===== config.mk =====
export PLATFORM = asap7
export DESIGN_NAME = instruction_encoder_loader
export DESIGN_NICKNAME = d
export VERILOG_FILES = /design/src/rtl/instruction_encoder_loader.sv
export SDC_FILE = /design/constraint.sdc
export NUM_CORES = 1
export LEC_CHECK = 0
export BUFFER_PORTS_ARGS = -buffer_cell BUFx2_ASAP7_75t_R
export CAP_MARGIN = 20
export CORE_MARGIN = 1
export CORE_UTILIZATION = 40
export CORNER = BC
export CTS_BUF_LIST = BUFx16f_ASAP7_75t_R
export DETAILED_ROUTE_END_ITERATION = 12
export PLACE_DENSITY = 0.7
export RECOVER_POWER = 25
export SLEW_MARGIN = 10
export SYNTH_ARGS = -nofsm -noshare
export SYNTH_HDL_FRONTEND = slang
export SYNTH_SLANG_ARGS = --single-unit

===== constraint.sdc =====
# times in ps, capacitances in fF
create_clock -name clock -period 230 [get_ports clock]
set_input_delay 0 -clock clock [delete_from_list [all_inputs] [get_ports clock]]
set_output_delay 0 -clock clock [all_outputs]
set_load 1 [all_outputs]

===== src/rtl/instruction_encoder_loader.sv =====
// -----------------------------------------------------------------------------
// instruction_encoder_loader
//
// Purpose:
//   Packs instruction fields into 8-bit instruction words and writes them one
//   after another into the instruction memory. It is used to load a program
//   before the processor starts running.
//     register form : word = {op_code[2:0], rs[1:0], low3[2:0]}
//     immediate form: word = {op_code[2:0], imm5[4:0]}
//   A load session begins with `start` and ends after a beat flagged
//   `in_last`, or when the memory is full.
//
// Optional feature (macro LOADER_CHECKSUM_EN):
//   When defined, `checksum` is the XOR of every word written in the current
//   or most recent session. When undefined, `checksum` is tied to 0 and no
//   accumulator register is built.
//
// Handshake:
//   The input side uses valid/ready. A field set is accepted on a rising edge
//   where in_valid && in_ready. in_valid may be raised at any time. Fields must
//   stay stable while in_valid is high and in_ready is low. in_ready is high
//   only in LOAD and only while the memory is not full.
//
// Ports:
//   clock, reset_n     rising-edge clock; asynchronous active-low reset
//   start              one-cycle session request (honoured in IDLE only)
//   in_valid/in_ready  field-set handshake
//   in_last            marks the final field set of the program
//   op_code, rs, low3, use_imm5, imm5   instruction fields
//   mem_we, mem_addr, mem_wdata         instruction memory write port
//   count              words accepted in the current or last session
//   full               count == DEPTH
//   busy               state is not IDLE
//   done               one-cycle pulse at session end
//   checksum           XOR of the session's written words (see above)
//   dbg_state          current FSM state (0 IDLE, 1 LOAD, 2 DONE)
// -----------------------------------------------------------------------------
module instruction_encoder_loader #(
   parameter int DEPTH  = 32,
   parameter int ADDR_W = $clog2(DEPTH)
) (
   input  logic              clock,
   input  logic              reset_n,
   input  logic              start,
   input  logic              in_valid,
   output logic              in_ready,
   input  logic              in_last,
   input  logic [2:0]        op_code,
   input  logic [1:0]        rs,
   input  logic [2:0]        low3,
   input  logic              use_imm5,
   input  logic [4:0]        imm5,
   output logic              mem_we,
   output logic [ADDR_W-1:0] mem_addr,
   output logic [7:0]        mem_wdata,
   output logic [ADDR_W:0]   count,
   output logic              full,
   output logic              busy,
   output logic              done,
   output logic [7:0]        checksum,
   output logic [1:0]        dbg_state
);

   typedef enum logic [1:0] {
      ST_IDLE = 2'd0,
      ST_LOAD = 2'd1,
      ST_DONE = 2'd2
   } state_t;

   localparam logic [ADDR_W:0] DEPTH_C = (ADDR_W+1)'(DEPTH);

   state_t            r_state;
   logic              r_mem_we;
   logic [ADDR_W-1:0] r_mem_addr;
   logic [7:0]        r_mem_wdata;
   logic [ADDR_W:0]   r_count;

   logic              w_full;
   logic              w_in_ready;
   logic              w_accept;
   logic [7:0]        w_word;
   logic [ADDR_W:0]   w_count_inc;

   assign w_full      = (r_count == DEPTH_C);
   assign w_in_ready  = (r_state == ST_LOAD) && !w_full;
   assign w_accept    = in_valid && w_in_ready;
   assign w_count_inc = r_count + 1'b1;

   // The unused fields of the chosen form are ignored.
   assign w_word = use_imm5 ? {op_code, imm5} : {op_code, rs, low3};

   always_ff @(posedge clock or negedge reset_n) begin
      if (!reset_n) begin
         r_state     <= ST_IDLE;
         r_mem_we    <= 1'b0;
         r_mem_addr  <= '0;
         r_mem_wdata <= 8'h00;
         r_count     <= '0;
      end else begin
         case (r_state)
            ST_IDLE: begin
               r_mem_we <= 1'b0;
               if (start) begin
                  r_count <= '0;
                  r_state <= ST_LOAD;
               end
            end
            ST_LOAD: begin
               // The write stage only pulses on an accept. Address and data
               // keep their last values.
               r_mem_we <= w_accept;
               if (w_accept) begin
                  r_mem_addr  <= r_count[ADDR_W-1:0];
                  r_mem_wdata <= w_word;
                  r_count     <= w_count_inc;
                  // Leave on the last beat, or when this beat fills the
                  // memory. This is what prevents a write past DEPTH-1.
                  if (in_last || (w_count_inc == DEPTH_C))
                     r_state <= ST_DONE;
               end
            end
            ST_DONE: begin
               // The final write is visible in this cycle, alongside done.
               r_mem_we <= 1'b0;
               r_state  <= ST_IDLE;
            end
            default: begin
               r_mem_we <= 1'b0;
               r_state  <= ST_IDLE;
            end
         endcase
      end
   end

`ifdef LOADER_CHECKSUM_EN
   logic [7:0] r_checksum;

   // A word is accumulated in the cycle it is actually written.
   always_ff @(posedge clock or negedge reset_n) begin
      if (!reset_n)
         r_checksum <= 8'h00;
      else if ((r_state == ST_IDLE) && start)
         r_checksum <= 8'h00;
      else if (r_mem_we)
         r_checksum <= r_checksum ^ r_mem_wdata;
   end

   assign checksum = r_checksum;
`else
   assign checksum = 8'h00;
`endif

   assign in_ready  = w_in_ready;
   assign mem_we    = r_mem_we;
   assign mem_addr  = r_mem_addr;
   assign mem_wdata = r_mem_wdata;
   assign count     = r_count;
   assign full      = w_full;
   assign busy      = (r_state != ST_IDLE);
   assign done      = (r_state == ST_DONE);
   assign dbg_state = r_state;

endmodule


Word level (Yosys, flattened, before mapping)
Index checks and enable logic that the tools add are counted.
{"block": "totals", "elab_cells": 32, "ff_bits": 22, "output_inout_bits": 34}
{"block": "op_classes", "reduce_logical": 10, "n_addsub": 1, "mux": 9, "eq_ne": 7}
{"operator": "equality test 6 bit (second input constant)", "n": 2}
{"operator": "two-way mux 6 bit", "n": 2}
{"operator": "case mux 6 bit (2 select lines)", "n": 1}
{"operator": "adder 6 x 1 -> 6 bit (second input constant)", "n": 1}
{"operator": "two-way mux 2 bit", "n": 3}
{"operator": "AND reduction 3 bit", "n": 2}
{"operator": "two-way mux 5 bit", "n": 1}
{"operator": "!= test 2 bit (second input constant)", "n": 2}
{"operator": "case mux 2 bit (2 select lines)", "n": 1}
{"operator": "nonzero test 2 bit", "n": 2}
{"operator": "equality test 2 x 1 -> 1 bit (second input constant)", "n": 1}
{"operator": "equality test 2 bit (second input constant)", "n": 1}
{"operator": "logical AND 1 bit", "n": 2}
{"operator": "zero test 2 bit", "n": 1}
{"operator": "!= test 2 x 1 -> 1 bit (second input constant)", "n": 1}
{"operator": "AND reduction 2 bit", "n": 1}
{"operator": "zero test 1 bit", "n": 1}
{"operator": "logical OR 1 bit", "n": 1}
{"operator": "two-way mux 1 bit", "n": 1}

Logic depth before layout (Yosys ltp)
{"block": "depth", "ltp_word": 6, "mapped_depth": 6}

Worst setup path after synthesis
OpenSTA, ideal clock, no wires.
{"block": "synth_path", "path_kind": "flip-flop to flip-flop", "start": "register r_count[0], in the netlist count[0]", "end": "register r_mem_wdata[0], in the netlist mem_wdata[0]", "stages_incl_launch_ff": 6, "slack_ps": 58.0, "required_time_ps": 215.4, "arrival_ps": 157.4, "period_less_slack_ps": 172.0, "n_path_buf": 1, "cell_sequence": "DFFASRHQNx1 AND4x2 NAND3x2 NAND2x2 BUFx6f OA21x2"}
{"block": "synth_between", "elab_chain_len": 5}
{"item": "start, declared", "line_no": "76", "source": "logic [ADDR_W:0] r_count;"}
{"item": "start signal, assigned", "line_no": "115", "source": "r_count <= w_count_inc;"}
{"item": "equality test 6 bit", "line_no": "84", "source": "assign w_full = (r_count == DEPTH_C);"}
{"item": "zero test 1 bit", "line_no": "85", "source": "assign w_in_ready = (r_state == ST_LOAD) && !w_full;"}
{"item": "logical AND 1 bit", "line_no": "85"}
{"item": "logical AND 1 bit", "line_no": "86", "source": "assign w_accept = in_valid && w_in_ready;"}
{"item": "AND reduction 2 bit (no source line)"}
{"item": "end signal, assigned", "line_no": "114", "source": "r_mem_wdata <= w_word;"}
{"item": "end, declared", "line_no": "75", "source": "logic [7:0] r_mem_wdata;"}
Every way passes these cells.
A chain may end at the register's enable or synchronous reset.

Worst setup path after layout
{"block": "layout_path", "start": "register r_count[0], in the netlist count[0]", "end": "output port in_ready"}
{"block": "layout_between", "elab_chain_len": 3}
{"item": "equality test 6 bit", "line_no": "84"}
{"item": "zero test 1 bit", "line_no": "85"}
{"item": "logical AND 1 bit", "line_no": "85"}
{"item": "end, declared", "line_no": "46", "source": "output logic in_ready,"}
Every way passes these cells.

==> results.json <==
{
  "r2r_end": "count[5]",
  "cts_tree": "done",
  "fmax_mhz": 5383,
  "diodes": 0,
  "grt_overflow": 0,
  "clock_latency_ps": 29,
  "m3_length_um": 185,
  "period_minus_slack_ps": 185.8,
  "place_hpwl_um": 311,
  "reg2reg_from": "count[1]",
  "p_leak_uw": 0.01286,
  "synth_area_per_cell_um2": 0.1337,
  "post-cts-setup-buffers": 0,
  "synthCells": 143,
  "m2Wirelength_um": 146,
  "gp_congestion": 0.5284,
  "dieArea_um2": 79.42,
  "grt_usage_pct": 6.323,
  "seq_power_share_pct": 29.8,
  "power_uw": 868.1,
  "worst_slew_pin_slew_ps": 72.14,
  "core_area_um2": 46.29,
  "layout.cells.most_common_list": "56 x BUFx2, 25 x INVx1, 22 x DFFASRHQNx1, 22 x TIEHIx1, 21 x AO21x1",
  "design_area_um2": 26.01,
  "synth_cell_type_count": 32,
  "ant_nets": 0,
  "comb_power_share_pct": 50.3,
  "clockBufferDepth": 2,
  "die_h_um": 8.912,
  "yosysWarnings": 1,
  "clock_power_share_pct": 19.9,
  "yosysSeqAreaShare_pct": 43.63,
  "cp-start-kind": "flop",
  "relSlewSlack_pct": 77.46,
  "ys_ff_latch": 22,
  "htree_levels": 1,
  "grt_max_degree": 23,
  "vias": 1498,
  "drv_slew": 0,
  "grt_pass1_wl_um": 642,
  "die_x_um": 8.912,
  "rows": 25,
  "fin_nets": 241,
  "hold_viol": 0,
  "drcViolationCount": 0,
  "endpoint_kind": "output port",
  "status": "finished, final reports clean",
  "p_sw_uw": 290.2,
  "rsz0062_at_grt": "no",
  "cts_made_buffers": 3,
  "port_buffers": 44,
  "start_util_pct": 41.29,
  "postCtsHoldBufs": 12,
  "crit_required_ps": 230,
  "cts_resized": 0,
  "cts_sinks": 22,
  "ir_drop_mv": 8.835,
  "clk_pin_slew_ps": 9,
  "syn_area_um2": 19.11,
  "routed_via_density": 5.548,
  "arrival_ps": 186,
  "grt_pass1_vias": 1449,
  "hp-class": "in2async",
  "post_dp_cell_area_um2": 24.17,
  "areaGrowthSynthToFinish_pct": 36.08,
  "reg2reg_setup_slack_ps": 52,
  "worstSetupPathType": "reg2out",
  "setup_viol": 0,
  "wl_per_cell_um": 1.504,
  "drive_gt1_share_pct": 45.00,
  "mostFrequentLayoutCell": "BUFx2",
  "wl_m4_um": 55,
  "critPathMaxFanout": 17,
  "ios": 53,
  "wirelength_um": 406,
  "drt_first_pass_iters": 3,
  "final_core_util_pct": 56.19,
  "swShare_pct": 33.42,
  "drt_iter0_markers": 25,
  "fin_crit_sh_pct": 80.77,
  "root_buffer": "BUFx16f",
  "cap_violations": 0,
  "clock_skew_ps": 2.158,
  "power_density_nw_per_um2": 33380,
  "setup-tns-final_ps": 0,
  "intPower_uw": 578.0,
  "reg2regPathDepth": 5
}
## registers in the layout (all words and copies together), names as in the netlist
register	flops
mem_addr	5
mem_we	1
dbg_state	2
count	6
mem_wdata	8
## per-layer routing
metal / global-route usage (%) / up-vias / part of all wire, %
M1: - / 597 / -
M2: 12.71 / 772 / 36
M3: 12.26 / 105 / 46
M4: 3.987 / 24 / 14
M5: 2.033 / 0 / 4.4
M6: 0 / 0 / 0
M7: 0 / - / 0
## kinds of logic after synthesis
kind of cell	share of synthesized area, %
buf+inv	12.66
compound gates	21.59
simple gates	21.66
flops	43.63
other cells	0.4577
## power groups by stage
stage | Clock [µW] | Combinational, µW | Sequential, µW
after floorplan | 0 | 334 | 254
after global placement | 0 | 434 | 260
after detailed placement | 0 | 434 | 262
after CTS | 174 | 440 | 259
after global routing | 178 | 457 | 263
final | 172 | 437 | 259
## synth_stat cells (all sizes together)
cell / instances / share of area (%)
AND2: 6 / 2.7
AND3: 8 / 4.3
AND4: 4 / 2.2
AND5: 2 / 2.1
AO21: 21 / 9.6
AO22: 3 / 2.3
AO221: 1 / 0.84
AO31: 1 / 1.2
BUF: 13 / 5.7
DFFASRHQN: 22 / 44
INV: 28 / 6.9
NAND2: 4 / 2.1
NAND3: 1 / 1.5
NOR2: 2 / 0.92
OA21: 12 / 6.4
OA211: 2 / 1.2
OR2: 3 / 1.4
OR3: 2 / 0.99
OR4: 4 / 2.1
OR5: 2 / 1.2
TIEHI: 1 / 0.23
TIELO: 1 / 0.23
## critical path, cell delays in order, from the launching register on
cell and delay, ps:
DFFASRHQNx1 53, AND4x2 37, NAND3x2 10, BUFx3 25, AND3x1 18, BUFx2 14
## metrics by stage
step / setup slack [ps] / hold WS, ps / cells
4_1_cts: 43.08 / 5.537 / 270
5_1_grt: 37.64 / 5.474 / 270
3_3_place_gp: 55.82 / 12.15 / 255
6_report: 44.23 / 4.227 / 270
3_5_place_dp: 54.93 / 12.24 / 255
2_1_floorplan: 57.95 / -16.90 / 171
## cell type report
class	count	area, µm²
fill	270	20.28
sequential	22	8.340
multi-input combinational	78	8.267
timing repair buffer	59	4.345
tap	50	1.458
inverter	28	1.327
tie	30	1.312
clock buffer	3	0.9623
## worst max path at each step
stage | from | endpoint | slack [ps]
final | count[0] | in_ready | 44
after CTS | count[0] | in_ready | 43
after floorplan | count[0] | mem_wdata[0] | 58
after detailed placement | count[0] | count[5] | 55
after global placement | count[0] | count[5] | 56
after global routing | count[0] | in_ready | 38
Power figures use the tool's default switching activity.
